===== config.mk =====
export PLATFORM = ihp-sg13g2
export DESIGN_NAME = pic_command_sequencer_flat
export DESIGN_NICKNAME = d
export VERILOG_FILES = /design/src/rtl/pic_pkg.sv /design/src/rtl/pic_command_sequencer_if.sv /design/src/rtl/pic_write_commit_detect.sv /design/src/rtl/pic_command_sequencer.sv /design/src/flat_wrapper.sv
export SDC_FILE = /design/constraint.sdc
export NUM_CORES = 1
export LEC_CHECK = 0
export ABC_AREA = 1
export BUFFER_PORTS_ARGS = -buffer_cell sg13g2_buf_2
export CORE_MARGIN = 20
export CORE_UTILIZATION = 44
export CTS_BUF_LIST = sg13g2_buf_4 sg13g2_buf_8 sg13g2_buf_16
export DETAILED_ROUTE_END_ITERATION = 7
export PLACE_DENSITY = 0.66
export SYNTH_ARGS = -nofsm -noshare
export SYNTH_HDL_FRONTEND = slang
export SYNTH_SLANG_ARGS = --single-unit

===== constraint.sdc =====
create_clock -name clock -period 1.18 [get_ports clock]
set_input_delay 0.059 -clock clock [delete_from_list [all_inputs] [get_ports clock]]
set_output_delay 0.059 -clock clock [all_outputs]
set_load 0.1 [all_outputs]

===== src/rtl/pic_pkg.sv =====
// rtl/pic_pkg.sv - shared states, OCW2 command codes and ICW/OCW bit positions for the 8259 command sequencer
package pic_pkg;

    typedef enum logic [1:0] {
        PIC_READY = 2'd0,
        PIC_ICW2  = 2'd1,
        PIC_ICW3  = 2'd2,
        PIC_ICW4  = 2'd3
    } pic_state_e;

    // OCW2 D7..D5 = {R, SL, EOI}
    localparam logic [2:0] OCW2_CLR_ROT_AEOI = 3'b000;
    localparam logic [2:0] OCW2_NS_EOI       = 3'b001;
    localparam logic [2:0] OCW2_NOP          = 3'b010;
    localparam logic [2:0] OCW2_S_EOI        = 3'b011;
    localparam logic [2:0] OCW2_SET_ROT_AEOI = 3'b100;
    localparam logic [2:0] OCW2_ROT_NS_EOI   = 3'b101;
    localparam logic [2:0] OCW2_SET_PRIORITY = 3'b110;
    localparam logic [2:0] OCW2_ROT_S_EOI    = 3'b111;

    localparam int ICW1_IC4  = 0;
    localparam int ICW1_SNGL = 1;
    localparam int ICW1_LTIM = 3;

    localparam int ICW4_UPM  = 0;
    localparam int ICW4_AEOI = 1;
    localparam int ICW4_MS   = 2;
    localparam int ICW4_BUF  = 3;
    localparam int ICW4_SFNM = 4;

    localparam int OCW3_RIS  = 0;
    localparam int OCW3_RR   = 1;
    localparam int OCW3_P    = 2;
    localparam int OCW3_SMM  = 5;
    localparam int OCW3_ESMM = 6;

endpackage


===== src/rtl/pic_command_sequencer_if.sv =====
// rtl/pic_command_sequencer_if.sv - decoded write flags, data byte and write-complete level from bus control
interface pic_command_sequencer_if;
    logic [7:0] internal_data_bus;
    logic       write_initial_command_word_1;
    logic       write_initial_command_word_2_4;
    logic       write_operation_control_word_2;
    logic       write_operation_control_word_3;
    logic       write_out;

    modport master (
        output internal_data_bus,
        output write_initial_command_word_1,
        output write_initial_command_word_2_4,
        output write_operation_control_word_2,
        output write_operation_control_word_3,
        output write_out
    );

    modport slave (
        input internal_data_bus,
        input write_initial_command_word_1,
        input write_initial_command_word_2_4,
        input write_operation_control_word_2,
        input write_operation_control_word_3,
        input write_out
    );
endinterface


===== src/rtl/pic_write_commit_detect.sv =====
// rtl/pic_write_commit_detect.sv - sync flop plus rising-edge detector on write_out producing a one-cycle commit
module pic_write_commit_detect (
    input  logic i_clock,
    input  logic i_reset_n,
    input  logic i_write_out,
    output logic o_commit
);

    logic r_sync;
    logic r_prev;

    // Both flops reset high so a write_out held high across reset release is not seen as an edge
    always_ff @(posedge i_clock or negedge i_reset_n) begin
        if (!i_reset_n) begin
            r_sync <= 1'b1;
            r_prev <= 1'b1;
        end else begin
            r_sync <= i_write_out;
            r_prev <= r_sync;
        end
    end

    assign o_commit = r_sync & ~r_prev;

endmodule


===== src/rtl/pic_command_sequencer.sv =====
// rtl/pic_command_sequencer.sv - ICW init sequence, ICW/OCW registers and OCW2/OCW3 pulses; PIC_SPECIAL_MASK_EN enables special mask mode
module pic_command_sequencer
    import pic_pkg::*;
#(
    parameter logic [7:0] IMR_RESET      = 8'h00,
    parameter logic [2:0] SLAVE_ID_RESET = 3'd7
) (
    input  logic                           clock,
    input  logic                           reset_n,
    pic_command_sequencer_if.slave         bus,
    output logic                           init_busy,
    output logic                           level_trigger,
    output logic                           single_mode,
    output logic                           icw4_needed,
    output logic [4:0]                     vector_base,
    output logic [7:0]                     cascade_config,
    output logic                           auto_eoi,
    output logic                           buffered,
    output logic                           buf_master,
    output logic                           sfnm,
    output logic                           upm,
    output logic [7:0]                     interrupt_mask,
    output logic                           eoi_pulse,
    output logic                           eoi_specific,
    output logic [2:0]                     eoi_level,
    output logic                           rotate_pulse,
    output logic                           rotate_on_aeoi,
    output logic                           read_isr,
    output logic                           poll_pulse,
    output logic                           special_mask_mode
);

    pic_state_e r_state;
    pic_state_e w_next_state;

    logic       w_commit;
    logic [7:0] w_data;
    logic       w_icw1, w_icw2, w_icw3, w_icw4, w_ocw1, w_ocw2, w_ocw3;

    logic       r_level_trigger, r_single_mode, r_icw4_needed;
    logic [4:0] r_vector_base;
    logic [7:0] r_cascade_config;
    logic       r_auto_eoi, r_buffered, r_buf_master, r_sfnm, r_upm;
    logic [7:0] r_interrupt_mask;
    logic       r_eoi_pulse, r_eoi_specific, r_rotate_pulse, r_poll_pulse;
    logic [2:0] r_eoi_level;
    logic       r_rotate_on_aeoi, r_read_isr;

    pic_write_commit_detect u_commit_detect (
        .i_clock     (clock),
        .i_reset_n   (reset_n),
        .i_write_out (bus.write_out),
        .o_commit    (w_commit)
    );

    assign w_data = bus.internal_data_bus;

    // State register for the initialization sequence
    always_ff @(posedge clock or negedge reset_n) begin
        if (!reset_n) r_state <= PIC_READY;
        else          r_state <= w_next_state;
    end

    // Classify the committed write and pick the next initialization step
    always_comb begin
        w_next_state = r_state;
        w_icw1 = 1'b0;
        w_icw2 = 1'b0;
        w_icw3 = 1'b0;
        w_icw4 = 1'b0;
        w_ocw1 = 1'b0;
        w_ocw2 = 1'b0;
        w_ocw3 = 1'b0;
        if (w_commit) begin
            if (bus.write_initial_command_word_1) begin
                w_icw1       = 1'b1;
                w_next_state = PIC_ICW2;
            end else if (bus.write_initial_command_word_2_4) begin
                case (r_state)
                    PIC_READY: w_ocw1 = 1'b1;
                    PIC_ICW2: begin
                        w_icw2 = 1'b1;
                        if (!r_single_mode)    w_next_state = PIC_ICW3;
                        else if (r_icw4_needed) w_next_state = PIC_ICW4;
                        else                   w_next_state = PIC_READY;
                    end
                    PIC_ICW3: begin
                        w_icw3       = 1'b1;
                        w_next_state = r_icw4_needed ? PIC_ICW4 : PIC_READY;
                    end
                    default: begin
                        w_icw4       = 1'b1;
                        w_next_state = PIC_READY;
                    end
                endcase
            end else if (bus.write_operation_control_word_2) begin
                w_ocw2 = (r_state == PIC_READY);
            end else if (bus.write_operation_control_word_3) begin
                w_ocw3 = (r_state == PIC_READY);
            end
        end
    end

    // Configuration registers and one-cycle command pulses
    always_ff @(posedge clock or negedge reset_n) begin
        if (!reset_n) begin
            r_level_trigger  <= 1'b0;
            r_single_mode    <= 1'b0;
            r_icw4_needed    <= 1'b0;
            r_vector_base    <= 5'd0;
            r_cascade_config <= {5'd0, SLAVE_ID_RESET};
            r_auto_eoi       <= 1'b0;
            r_buffered       <= 1'b0;
            r_buf_master     <= 1'b0;
            r_sfnm           <= 1'b0;
            r_upm            <= 1'b0;
            r_interrupt_mask <= IMR_RESET;
            r_eoi_pulse      <= 1'b0;
            r_eoi_specific   <= 1'b0;
            r_eoi_level      <= 3'd0;
            r_rotate_pulse   <= 1'b0;
            r_rotate_on_aeoi <= 1'b0;
            r_read_isr       <= 1'b0;
            r_poll_pulse     <= 1'b0;
        end else begin
            r_eoi_pulse    <= 1'b0;
            r_rotate_pulse <= 1'b0;
            r_poll_pulse   <= 1'b0;
            if (w_icw1) begin
                r_level_trigger       <= w_data[ICW1_LTIM];
                r_single_mode         <= w_data[ICW1_SNGL];
                r_icw4_needed         <= w_data[ICW1_IC4];
                r_interrupt_mask      <= IMR_RESET;
                r_cascade_config[2:0] <= SLAVE_ID_RESET;
                r_read_isr            <= 1'b0;
                r_rotate_on_aeoi      <= 1'b0;
                if (!w_data[ICW1_IC4]) begin
                    r_auto_eoi   <= 1'b0;
                    r_buffered   <= 1'b0;
                    r_buf_master <= 1'b0;
                    r_sfnm       <= 1'b0;
                    r_upm        <= 1'b0;
                end
            end
            if (w_icw2) r_vector_base    <= w_data[7:3];
            if (w_icw3) r_cascade_config <= w_data;
            if (w_icw4) begin
                r_upm        <= w_data[ICW4_UPM];
                r_auto_eoi   <= w_data[ICW4_AEOI];
                r_buf_master <= w_data[ICW4_MS];
                r_buffered   <= w_data[ICW4_BUF];
                r_sfnm       <= w_data[ICW4_SFNM];
            end
            if (w_ocw1) r_interrupt_mask <= w_data;
            if (w_ocw2) begin
                r_eoi_level <= w_data[2:0];
                case (w_data[7:5])
                    OCW2_NS_EOI:       begin r_eoi_pulse <= 1'b1; r_eoi_specific <= 1'b0; end
                    OCW2_S_EOI:        begin r_eoi_pulse <= 1'b1; r_eoi_specific <= 1'b1; end
                    OCW2_ROT_NS_EOI:   begin r_eoi_pulse <= 1'b1; r_eoi_specific <= 1'b0; r_rotate_pulse <= 1'b1; end
                    OCW2_ROT_S_EOI:    begin r_eoi_pulse <= 1'b1; r_eoi_specific <= 1'b1; r_rotate_pulse <= 1'b1; end
                    OCW2_SET_ROT_AEOI: r_rotate_on_aeoi <= 1'b1;
                    OCW2_CLR_ROT_AEOI: r_rotate_on_aeoi <= 1'b0;
                    OCW2_SET_PRIORITY: r_rotate_pulse <= 1'b1;
                    default:           ;
                endcase
            end
            if (w_ocw3) begin
                if (w_data[OCW3_P])       r_poll_pulse <= 1'b1;
                else if (w_data[OCW3_RR]) r_read_isr   <= w_data[OCW3_RIS];
            end
        end
    end

`ifdef PIC_SPECIAL_MASK_EN
    logic r_special_mask_mode;

    // Special mask mode: cleared by ICW1, loaded from SMM when ESMM is set
    always_ff @(posedge clock or negedge reset_n) begin
        if (!reset_n)                           r_special_mask_mode <= 1'b0;
        else if (w_icw1)                        r_special_mask_mode <= 1'b0;
        else if (w_ocw3 && w_data[OCW3_ESMM])   r_special_mask_mode <= w_data[OCW3_SMM];
    end

    assign special_mask_mode = r_special_mask_mode;
`else
    assign special_mask_mode = 1'b0;
`endif

    assign init_busy      = (r_state != PIC_READY);
    assign level_trigger  = r_level_trigger;
    assign single_mode    = r_single_mode;
    assign icw4_needed    = r_icw4_needed;
    assign vector_base    = r_vector_base;
    assign cascade_config = r_cascade_config;
    assign auto_eoi       = r_auto_eoi;
    assign buffered       = r_buffered;
    assign buf_master     = r_buf_master;
    assign sfnm           = r_sfnm;
    assign upm            = r_upm;
    assign interrupt_mask = r_interrupt_mask;
    assign eoi_pulse      = r_eoi_pulse;
    assign eoi_specific   = r_eoi_specific;
    assign eoi_level      = r_eoi_level;
    assign rotate_pulse   = r_rotate_pulse;
    assign rotate_on_aeoi = r_rotate_on_aeoi;
    assign read_isr       = r_read_isr;
    assign poll_pulse     = r_poll_pulse;

endmodule


===== src/flat_wrapper.sv =====
// flat-port wrapper written by rule: the top's interface ports become plain ports
module pic_command_sequencer_flat import pic_pkg::*;
#(
    parameter logic [7:0] IMR_RESET      = 8'h00,
    parameter logic [2:0] SLAVE_ID_RESET = 3'd7
)
  (clock, reset_n, init_busy, level_trigger, single_mode, icw4_needed, vector_base, cascade_config, auto_eoi, buffered, buf_master, sfnm, upm, interrupt_mask, eoi_pulse, eoi_specific, eoi_level, rotate_pulse, rotate_on_aeoi, read_isr, poll_pulse, special_mask_mode, bus_internal_data_bus, bus_write_initial_command_word_1, bus_write_initial_command_word_2_4, bus_write_operation_control_word_2, bus_write_operation_control_word_3, bus_write_out);
  pic_command_sequencer_if bus_i ();
  input  logic clock;
  input  logic reset_n;
  output logic init_busy;
  output logic level_trigger;
  output logic single_mode;
  output logic icw4_needed;
  output logic [4:0] vector_base;
  output logic [7:0] cascade_config;
  output logic auto_eoi;
  output logic buffered;
  output logic buf_master;
  output logic sfnm;
  output logic upm;
  output logic [7:0] interrupt_mask;
  output logic eoi_pulse;
  output logic eoi_specific;
  output logic [2:0] eoi_level;
  output logic rotate_pulse;
  output logic rotate_on_aeoi;
  output logic read_isr;
  output logic poll_pulse;
  output logic special_mask_mode;
  input wire logic [$bits(bus_i.internal_data_bus)-1:0] bus_internal_data_bus;
  input wire logic [$bits(bus_i.write_initial_command_word_1)-1:0] bus_write_initial_command_word_1;
  input wire logic [$bits(bus_i.write_initial_command_word_2_4)-1:0] bus_write_initial_command_word_2_4;
  input wire logic [$bits(bus_i.write_operation_control_word_2)-1:0] bus_write_operation_control_word_2;
  input wire logic [$bits(bus_i.write_operation_control_word_3)-1:0] bus_write_operation_control_word_3;
  input wire logic [$bits(bus_i.write_out)-1:0] bus_write_out;
  assign bus_i.internal_data_bus = bus_internal_data_bus;
  assign bus_i.write_initial_command_word_1 = bus_write_initial_command_word_1;
  assign bus_i.write_initial_command_word_2_4 = bus_write_initial_command_word_2_4;
  assign bus_i.write_operation_control_word_2 = bus_write_operation_control_word_2;
  assign bus_i.write_operation_control_word_3 = bus_write_operation_control_word_3;
  assign bus_i.write_out = bus_write_out;
  pic_command_sequencer #(.IMR_RESET(IMR_RESET), .SLAVE_ID_RESET(SLAVE_ID_RESET)) u_core (.clock(clock), .reset_n(reset_n), .bus(bus_i), .init_busy(init_busy), .level_trigger(level_trigger), .single_mode(single_mode), .icw4_needed(icw4_needed), .vector_base(vector_base), .cascade_config(cascade_config), .auto_eoi(auto_eoi), .buffered(buffered), .buf_master(buf_master), .sfnm(sfnm), .upm(upm), .interrupt_mask(interrupt_mask), .eoi_pulse(eoi_pulse), .eoi_specific(eoi_specific), .eoi_level(eoi_level), .rotate_pulse(rotate_pulse), .rotate_on_aeoi(rotate_on_aeoi), .read_isr(read_isr), .poll_pulse(poll_pulse), .special_mask_mode(special_mask_mode));
endmodule

==> qor.yml, run 1 <==
outcome: "finished, final reports clean"
wl_metal3_mm: 3.29
finalSetupViolations: 0
max_stage_delay_ns: 0.20
clockPowerShare_pct: 14.3
p_comb_share_pct: 31.0
hold_viol_final: 0
crit_arrival_ns: 1.18
yosys_warnings: 1
dpl_cell_area_um2: 3890
synth.yosys.seq_area_share_pct: 61.4
peakVddDrop_v: 0.0141
seq_power_share_pct: 54.7
num_io_pins: 55
vias_per_cell: 5.46
grt_overflow_total: 0
core_area_um2: 7220
clockBufferDepth: 2
routed-wl-metal4_um: 119
syn_area_um2: 3350
grt_use_total_pct: 6.02
fin_crit_sh_pct: 92.0
clk_latency_ns: 0.23
p_int_mw: 2.82
numCtsBuffers: 9
port_buffers: 53
r2r_end: "u_core.cascade_config[7]"
yosysTopAreaCellShare_pct: 61.4
crit_required_ns: 1.27
die_h_um: 127
first_iter_violations: 47
critPathLaunch: "u_core.u_commit_detect.r_sync"
nets: 297
p_leak_nw: 213
fillers: 423
wl_per_cell_um: 23.9
cts.clk_slew.worst_paths_ns: 0.05
swShare_pct: 34.9
grt_max_degree: 9
synth_fp_nets: 218
vias: 1562
path_depth: 7
min_path_type: "input pin to flip-flop"
num_antenna_cells: 0
reg2reg_depth: 7
gp_congestion: 0.511
crit_path_top_delay_cell: "dfrbpq_1"
dp_hpwl_mm: 5.43
root_buffer: "buf_4"
crit_chain: "inv_4, nand2_2, nor3_2, buf_1, nand2_2, buf_1, o21ai_1"
timing.rr.start: "u_core.u_commit_detect.r_sync"
clock-sinks: 42
worst_pin_slew_ns: 0.230
final_common_cell: "nand2_1"
grt_pass1_wl_mm: 10.2
layout_common_cells: "nand2_1, buf_2, dfrbpq_1"
yosys-top-cells-area: "dfrbpq_1, nand2_1, nand3_1"
final.min_clock_period_ns: 1.09
drcViolationCount: 0
antenna_left: 0
antenna_found_initial: 0
htreeDepth: 3
postSynthAreaPerCell_um2: 16.5
skew_ns: 0.00411
finalInstanceArea_um2: 4090
wirelength_mm: 6.84
maxCapViolCount: 0
path_buf_inv: 3
drive_above_1_share_pct: 24.8
nWellTaps: 0
fin_util_pct: 56.6
crit_path_end: "u_core.cascade_config[7]"
timing.reg2reg.setup_slack_ns: 0.09
drt_pre_antenna_iters: 4
start_kind: "flip-flop"
critPathKind: "flip-flop to flip-flop"
initial_core_util_pct: 46.4
die_w_um: 127
rows: 22
cp_max_fo: 8
maxSlewViolCount: 0
metal2_length_mm: 3.43
synthesis.instances: 203
cp-end-kind: "flip-flop"
holdWs_ns: 0.0221
p_sw_mw: 1.51
cts_tree: "done"
ys_ff_latch: 42
area_growth_pct: 22.0
synth_largest_area_cell: "dfrbpq_1"
dieArea_um2: 16200
maxSlewHeadroom_pct: 90.8
drv_fanout: 0
first_global_vias: 1602
cp_top_family: "simple AND/OR/NAND/NOR gates"
p_per_area_nw_per_um2: 1060
fmax_mhz: 921
synthDistinctLibCells: 21
-- registers in the layout (all words and copies together) (netlist names) --
register / count
u_core.cascade_config: 8
u_core.interrupt_mask: 8
u_core.vector_base: 5
u_core.eoi_level: 3
u_core.r_state: 2
u_core.auto_eoi: 1
u_core.buf_master: 1
u_core.buffered: 1
u_core.eoi_pulse: 1
u_core.eoi_specific: 1
u_core.icw4_needed: 1
u_core.level_trigger: 1
u_core.poll_pulse: 1
u_core.read_isr: 1
u_core.rotate_on_aeoi: 1
u_core.rotate_pulse: 1
u_core.sfnm: 1
u_core.single_mode: 1
u_core.u_commit_detect.r_prev: 1
u_core.u_commit_detect.r_sync: 1
u_core.upm: 1
-- synth_stat cells --
master    count
nor2_1       10
nor3_1        4
buf_8         1
nand2b_1      2
nand2_1      57
nor2b_1       2
tielo         1
buf_1         2
o21ai_1      16
nand3_1      22
a21oi_1       4
nand2_2       4
inv_4         2
and2_1        1
nor3_2        1
dfrbpq_1     42
nand4_1       5
nor2_2        1
buf_4         1
inv_1        24
buf_2         1
-- power groups by stage --
stage | Combinational [mW] | Sequential, mW | Clock (mW)
CTS | 1.36 | 2.37 | 0.629
finish | 1.34 | 2.37 | 0.618
floorplan | 0.278 | 3.17 | 0
detailed placement | 1.36 | 2.39 | 0
global placement | 1.34 | 2.39 | 0
global route | 1.40 | 2.39 | 0.678
-- worst reg2reg max path: cells and delay by family, from the launching register on --
family / cells / stage delay, ns
AND/OR/NAND/NOR: 3 / 0.32
buffers and inverters: 3 / 0.31
flip-flops: 1 / 0.20
AO/OA/AOI/OAI: 1 / 0.12
-- metrics by stage --
step | setup TNS [ns] | instances | setup slack [ns] | total power, mW
floorplan | 0 | 203 | 0.0946 | 3.45
global placement | 0 | 267 | 0.171 | 3.73
detailed placement | 0 | 267 | 0.139 | 3.75
CTS | 0 | 283 | 0.128 | 4.35
global route | -0.0367 | 286 | -0.0192 | 4.47
finish | 0 | 286 | 0.0941 | 4.32
-- worst min path at each step --
stage / startpoint / endpoint / cells after the start
after detailed placement: bus_write_out / u_core.u_commit_detect.r_sync / 2
after global routing: bus_internal_data_bus[7] / u_core.interrupt_mask[7] / 3
after floorplan: bus_write_out / u_core.u_commit_detect.r_sync / 1
after CTS: bus_internal_data_bus[1] / u_core.interrupt_mask[1] / 3
after global placement: bus_write_out / u_core.u_commit_detect.r_sync / 2
final: bus_internal_data_bus[7] / u_core.rotate_on_aeoi / 3
-- timing repair --
action	CTS	global route
hold endpoints to repair	1	0
setup endpoints to repair	0	1
setup buffers	0	3
hold buffers	1	0
gates resized for setup	0	0
-- metal layers --
metal   GRT usage, %  part of all wire [%]  vias up
Metal2          14.5                    50      698
Metal1             -                     -      846
Metal5             0                     0        -
Metal3          10.1                    48       18
Metal4             0                   1.7        0
-- cells by family (layout without fill, tap and decap cells) --
logic type	count (synthesis)	in the layout	share of synthesized area (%)
flops	42	42	61.4
buf+inv	31	114	6.39
other cells	1	1	0.216
simple gates	109	109	26.6
compound gates	20	20	5.41
-- layout make-up --
class | count | area, um2 | area share (%)
Sequential cell | 42 | 2060 | 50.3
Multi-Input combinational cell | 129 | 1070 | 26.3
Timing Repair Buffer | 73 | 637 | 15.6
Inverter | 26 | 152 | 3.73
Clock buffer | 9 | 131 | 3.19
Clock inverter | 6 | 32.7 | 0.798
Tie cell | 1 | 7.26 | 0.177
(Power assumes the default switching activity.)
==> inputs of run 2 (changes only) <==
--- a/config.mk
+++ b/config.mk
@@ -8,10 +8,10 @@
 export ABC_AREA = 1
 export BUFFER_PORTS_ARGS = -buffer_cell sg13g2_buf_2
 export CORE_MARGIN = 20
-export CORE_UTILIZATION = 44
+export CORE_UTILIZATION = 52
 export CTS_BUF_LIST = sg13g2_buf_4 sg13g2_buf_8 sg13g2_buf_16
 export DETAILED_ROUTE_END_ITERATION = 7
-export PLACE_DENSITY = 0.66
+export PLACE_DENSITY = 0.77
 export SYNTH_ARGS = -nofsm -noshare
 export SYNTH_HDL_FRONTEND = slang
 export SYNTH_SLANG_ARGS = --single-unit
==> qor.yml, run 2 (synthesis gave the netlist of run 1 again) <==
cts_setup_buffers: 0
cp-end-kind: "flip-flop"
grt_max_degree: 9
fmax_mhz: 929
fin_util_pct: 67.7
clk_latency_ns: 0.22
tns_ns: 0
max_stage_delay_ns: 0.20
cp_top_family: "simple AND/OR/NAND/NOR gates"
skew_ns: 0.00734
fin_crit_sh_pct: 91.2
finalSetupViolations: 0
swShare_pct: 35.0
critPathLaunch: "u_core.u_commit_detect.r_sync"
layout_common_cells: "nand2_1, buf_2, dfrbpq_1"
drcViolationCount: 0
metal2_length_mm: 3.62
port_buffers: 53
num_antenna_cells: 0
crit_path_top_delay_cell: "dfrbpq_1"
p_per_area_nw_per_um2: 1060
numCtsBuffers: 9
die_h_um: 120
rows: 20
r2r_end: "u_core.auto_eoi"
holdWs_ns: 0.0246
maxCapViolCount: 0
timing.rr.start: "u_core.u_commit_detect.r_sync"
critPathKind: "flip-flop to flip-flop"
cts_tree: "done"
final_common_cell: "nand2_1"
grt_use_total_pct: 6.75
grt_pass1_wl_mm: 10.5
power.total_mw: 4.33
antenna_left: 0
wirelength_mm: 6.70
routed-wl-metal4_um: 136
gp_congestion: 0.510
nWellTaps: 0
path_buf_inv: 2
fillers: 318
outcome: "finished, final reports clean"
reg2reg_depth: 7
wl_metal3_mm: 2.92
first_global_vias: 1588
drive_above_1_share_pct: 25.8
num_io_pins: 55
dp_hpwl_mm: 5.42
maxSlewHeadroom_pct: 90.8
timing.reg2reg.setup_slack_ns: 0.10
clock-sinks: 42
nets: 294
min_path_type: "input pin to flip-flop"
p_comb_share_pct: 31.0
crit_chain: "inv_4, nand2_2, nor3_2, buf_1, nand2b_1, nand3_1, nand2_1"
cts.clk_slew.worst_paths_ns: 0.05
path_depth: 7
rsz0062_at_grt: "false"
crit_arrival_ns: 1.18
vias_per_cell: 5.50
hold_viol_final: 0
crit_required_ns: 1.29
dieArea_um2: 14500
final.min_clock_period_ns: 1.08
root_buffer: "buf_4"
hold_end: "u_core.interrupt_mask[7]"
start_kind: "flip-flop"
grt_overflow_total: 0
core_area_um2: 6020
clockPowerShare_pct: 14.2
dr.max_layer_used: "Metal5"
dpl_cell_area_um2: 3900
worst_pin_slew_ns: 0.230
vias: 1557
wl_per_cell_um: 23.7
holdPathStages: 3
peakVddDrop_v: 0.0108
drv_fanout: 0
p_sw_mw: 1.52
maxSlewViolCount: 0
drt_pre_antenna_iters: 5
cp_max_fo: 6
finalInstanceArea_um2: 4080
antenna_found_initial: 0
clockBufferDepth: 2
p_leak_nw: 140
worstHoldStart: "bus_internal_data_bus[7]"
seq_power_share_pct: 54.8
initial_core_util_pct: 55.7
die_w_um: 120
p_int_mw: 2.82
area_growth_pct: 21.6
first_iter_violations: 90
htreeDepth: 3
## run 2: changes by cell type in the layout (fill, tap and decap cells not counted)
| cell | before | now |
|---|---|---|
| buf_4 | 9 | 10 |
| buf_2 | 54 | 55 |
| buf_1 | 18 | 13 |
## run 2: tightest hold or removal path, cell delays in order
cell and delay (ns):
buf_2 0.07, nand2_1 0.04, nand2_1 0.04
## run 2: layer usage
| metal | GRT usage (%) | up-vias |
|---|---|---|
| Metal2 | 17.7 | 690 |
| Metal3 | 10.2 | 27 |
| Metal5 | 0 | - |
| Metal4 | 0 | 2 |
| Metal1 | - | 838 |
## run 2: through the flow
step / setup WS, ns / std cells
4_1_cts: 0.112 / 283
2_1_floorplan: 0.0946 / 203
3_3_place_gp: 0.203 / 267
3_5_place_dp: 0.136 / 267
5_1_grt: 0.0143 / 283
6_report: 0.104 / 283
## run 2: worst max-delay path by stage
stage / slack [ns] / to
floorplan: 0.09 / u_core.r_state[0]
CTS: 0.11 / u_core.vector_base[3]
global route: 0.01 / u_core.vector_base[3]
detailed placement: 0.14 / u_core.buffered
finish: 0.10 / u_core.auto_eoi
global placement: 0.20 / u_core.sfnm
## run 2: cell type report
type                    instances  area [um2]  area share (%)
flip-flops and latches         42        2060            50.4
multi-input cells             129        1070            26.3
repair buffers                 70         624            15.3
inverters                      26         152            3.74
clock buffers                   9         131            3.20
clock inverters                 6        32.7           0.801
tie cells                       1        7.26           0.178
## run 2: power by group through the flow
stage | clock (mW) | sequential [mW] | combinational, mW
global route | 0.697 | 2.39 | 1.41
finish | 0.617 | 2.38 | 1.34
global placement | 0 | 2.39 | 1.34
floorplan | 0 | 3.17 | 0.278
detailed placement | 0 | 2.40 | 1.35
CTS | 0.631 | 2.38 | 1.36
## run 2: timing repair
| item | CTS | global route |
|---|---|---|
| hold buffers | 1 | 0 |
| gates resized for setup | 0 | 0 |
| endpoints found under the hold margin | 1 | 0 |
| setup endpoints to repair | 0 | 0 |
==> inputs of run 3 (changes only) <==
--- a/config.mk
+++ b/config.mk
@@ -11,6 +11,7 @@
 export CORE_UTILIZATION = 52
 export CTS_BUF_LIST = sg13g2_buf_4 sg13g2_buf_8 sg13g2_buf_16
 export DETAILED_ROUTE_END_ITERATION = 7
+export GPL_TIMING_DRIVEN = 0
 export PLACE_DENSITY = 0.77
 export SYNTH_ARGS = -nofsm -noshare
 export SYNTH_HDL_FRONTEND = slang
==> qor.yml, run 3 (synthesis gave the netlist of run 1 again) <==
cp-end-kind: "flip-flop"
grt_max_degree: 9
clock-sinks: 42
nWellTaps: 0
core_area_um2: 6020
place_inst: 270
drcViolationCount: 0
drive_above_1_share_pct: 27.9
clk_latency_ns: 0.23
root_buffer: "buf_4"
crit_arrival_ns: 1.22
final.min_clock_period_ns: 1.11
maxSlewViolCount: 0
timing.reg2reg.setup_slack_ns: 0.07
drv_fanout: 0
skew_ns: 0.00496
wl_per_cell_um: 24.2
peakVddDrop_v: 0.0191
wirelength_mm: 7.12
reg2reg_depth: 8
final_common_cell: "buf_2"
fillers: 311
cts.clk_slew.worst_paths_ns: 0.04
nets: 305
dieArea_um2: 14500
timing.rr.start: "u_core.r_state[0]"
critPathKind: "flip-flop to flip-flop"
rows: 20
outcome: "finished, final reports clean"
drt_pre_antenna_iters: 4
grt_overflow_total: 0
dp_hpwl_mm: 5.55
layout_common_cells: "buf_2, nand2_1, dfrbpq_1"
power.total_mw: 4.37
cts_tree: "done"
maxSlewHeadroom_pct: 90.4
start_kind: "flip-flop"
port_buffers: 53
first_iter_violations: 125
cp_max_fo: 8
first_global_vias: 1625
critPathLaunch: "u_core.r_state[0]"
r2r_end: "u_core.eoi_level[0]"
finalSetupViolations: 0
worst_pin_slew_ns: 0.240
antenna_found_initial: 0
holdPathStages: 3
vias_per_cell: 5.50
p_per_area_nw_per_um2: 1040
antenna_left: 0
grt_pass1_wl_mm: 10.8
num_io_pins: 55
die_h_um: 120
fmax_mhz: 898
min_path_type: "input pin to flip-flop"
gp_congestion: 0.504
maxCapViolCount: 0
fin_util_pct: 69.9
clockBufferDepth: 2
area_growth_pct: 25.5
vias: 1616
num_antenna_cells: 0
hold_viol_final: 0
crit_required_ns: 1.29
layout.cells.non_filler: 294
fin_crit_sh_pct: 94.4
grt_use_total_pct: 7.03
initial_core_util_pct: 55.7
htreeDepth: 3
die_w_um: 120
crit_path_end: "u_core.eoi_level[0]"
numCtsBuffers: 9
p_leak_nw: 135
## run 3: cell types whose count changed in the layout (fill, tap and decap cells not counted)
| cell | delta |
|---|---|
| buf_1 | +5 |
| nand2_2 | +1 |
| buf_8 | +2 |
| nand2_1 | -1 |
| buf_2 | +4 |
| nor2_2 | +2 |
| nor2_1 | -2 |
## run 3: how the worst min path moves through the flow
stage	from	endpoint	slack, ns
finish	bus_internal_data_bus[7]	u_core.rotate_on_aeoi	0.03
floorplan	bus_write_out	u_core.u_commit_detect.r_sync	0.11
detailed placement	bus_write_out	u_core.u_commit_detect.r_sync	0.17
global route	bus_internal_data_bus[7]	u_core.interrupt_mask[7]	0.01
global placement	bus_write_out	u_core.u_commit_detect.r_sync	0.17
CTS	bus_internal_data_bus[7]	u_core.rotate_on_aeoi	0.02
## run 3: layout make-up
type	instances	area (um2)	share of cell area (%)
sequential	42	2060	48.9
multi-input combinational	129	1090	25.8
timing repair buffer	76	682	16.2
inverter	26	152	3.62
clock buffer	9	131	3.10
buffer	5	61.7	1.47
clock inverter	6	32.7	0.776
tie	1	7.26	0.172
## run 3: critical path, stage by stage, from the launching register on
cell and delay (ns):
dfrbpq_1 0.18, buf_8 0.08, buf_2 0.11, nor2_2 0.12, nand2_2 0.10, nor2_2 0.12
nand2_2 0.16, nand2_1 0.08, o21ai_1 0.05
## run 3: power breakdown
| group | switching, mW | internal, mW |
|---|---|---|
| registers | 0.0944 | 2.27 |
| clock network | 0.317 | 0.295 |
| logic | 1.12 | 0.274 |
| total | 1.53 | 2.84 |
## run 3: timing repair
action / 4_1_cts / 5_1_grt
endpoints found under the hold margin: 1 / 0
resized for setup: 5 / 6
pin swaps: 2 / 3
hold buffers: 1 / 0
setup buffers: 1 / 7
setup endpoints to repair: 22 / 26
## run 3: metrics by stage
stage	instance area, um2	TNS (ns)	worst slack (ns)	hold slack, ns
3_3_place_gp	3830	0	0.0429	0.167
6_report	4210	0	0.0663	0.0258
5_1_grt	4210	-0.0134	-0.0134	0.0102
4_1_cts	4140	0	0.00154	0.0153
3_5_place_dp	3940	-0.645	-0.0751	0.170
2_1_floorplan	3350	0	0.0946	0.110
## run 3: metal layers
metal | routed length, um | up-vias | global-route usage (%) | part of all wire, %
Metal1 | - | 856 | - | -
Metal2 | 3710 | 715 | 18.5 | 52
Metal3 | 3110 | 45 | 10.6 | 44
Metal4 | 301 | 0 | 0 | 4.2
Metal5 | 0 | - | 0 | 0
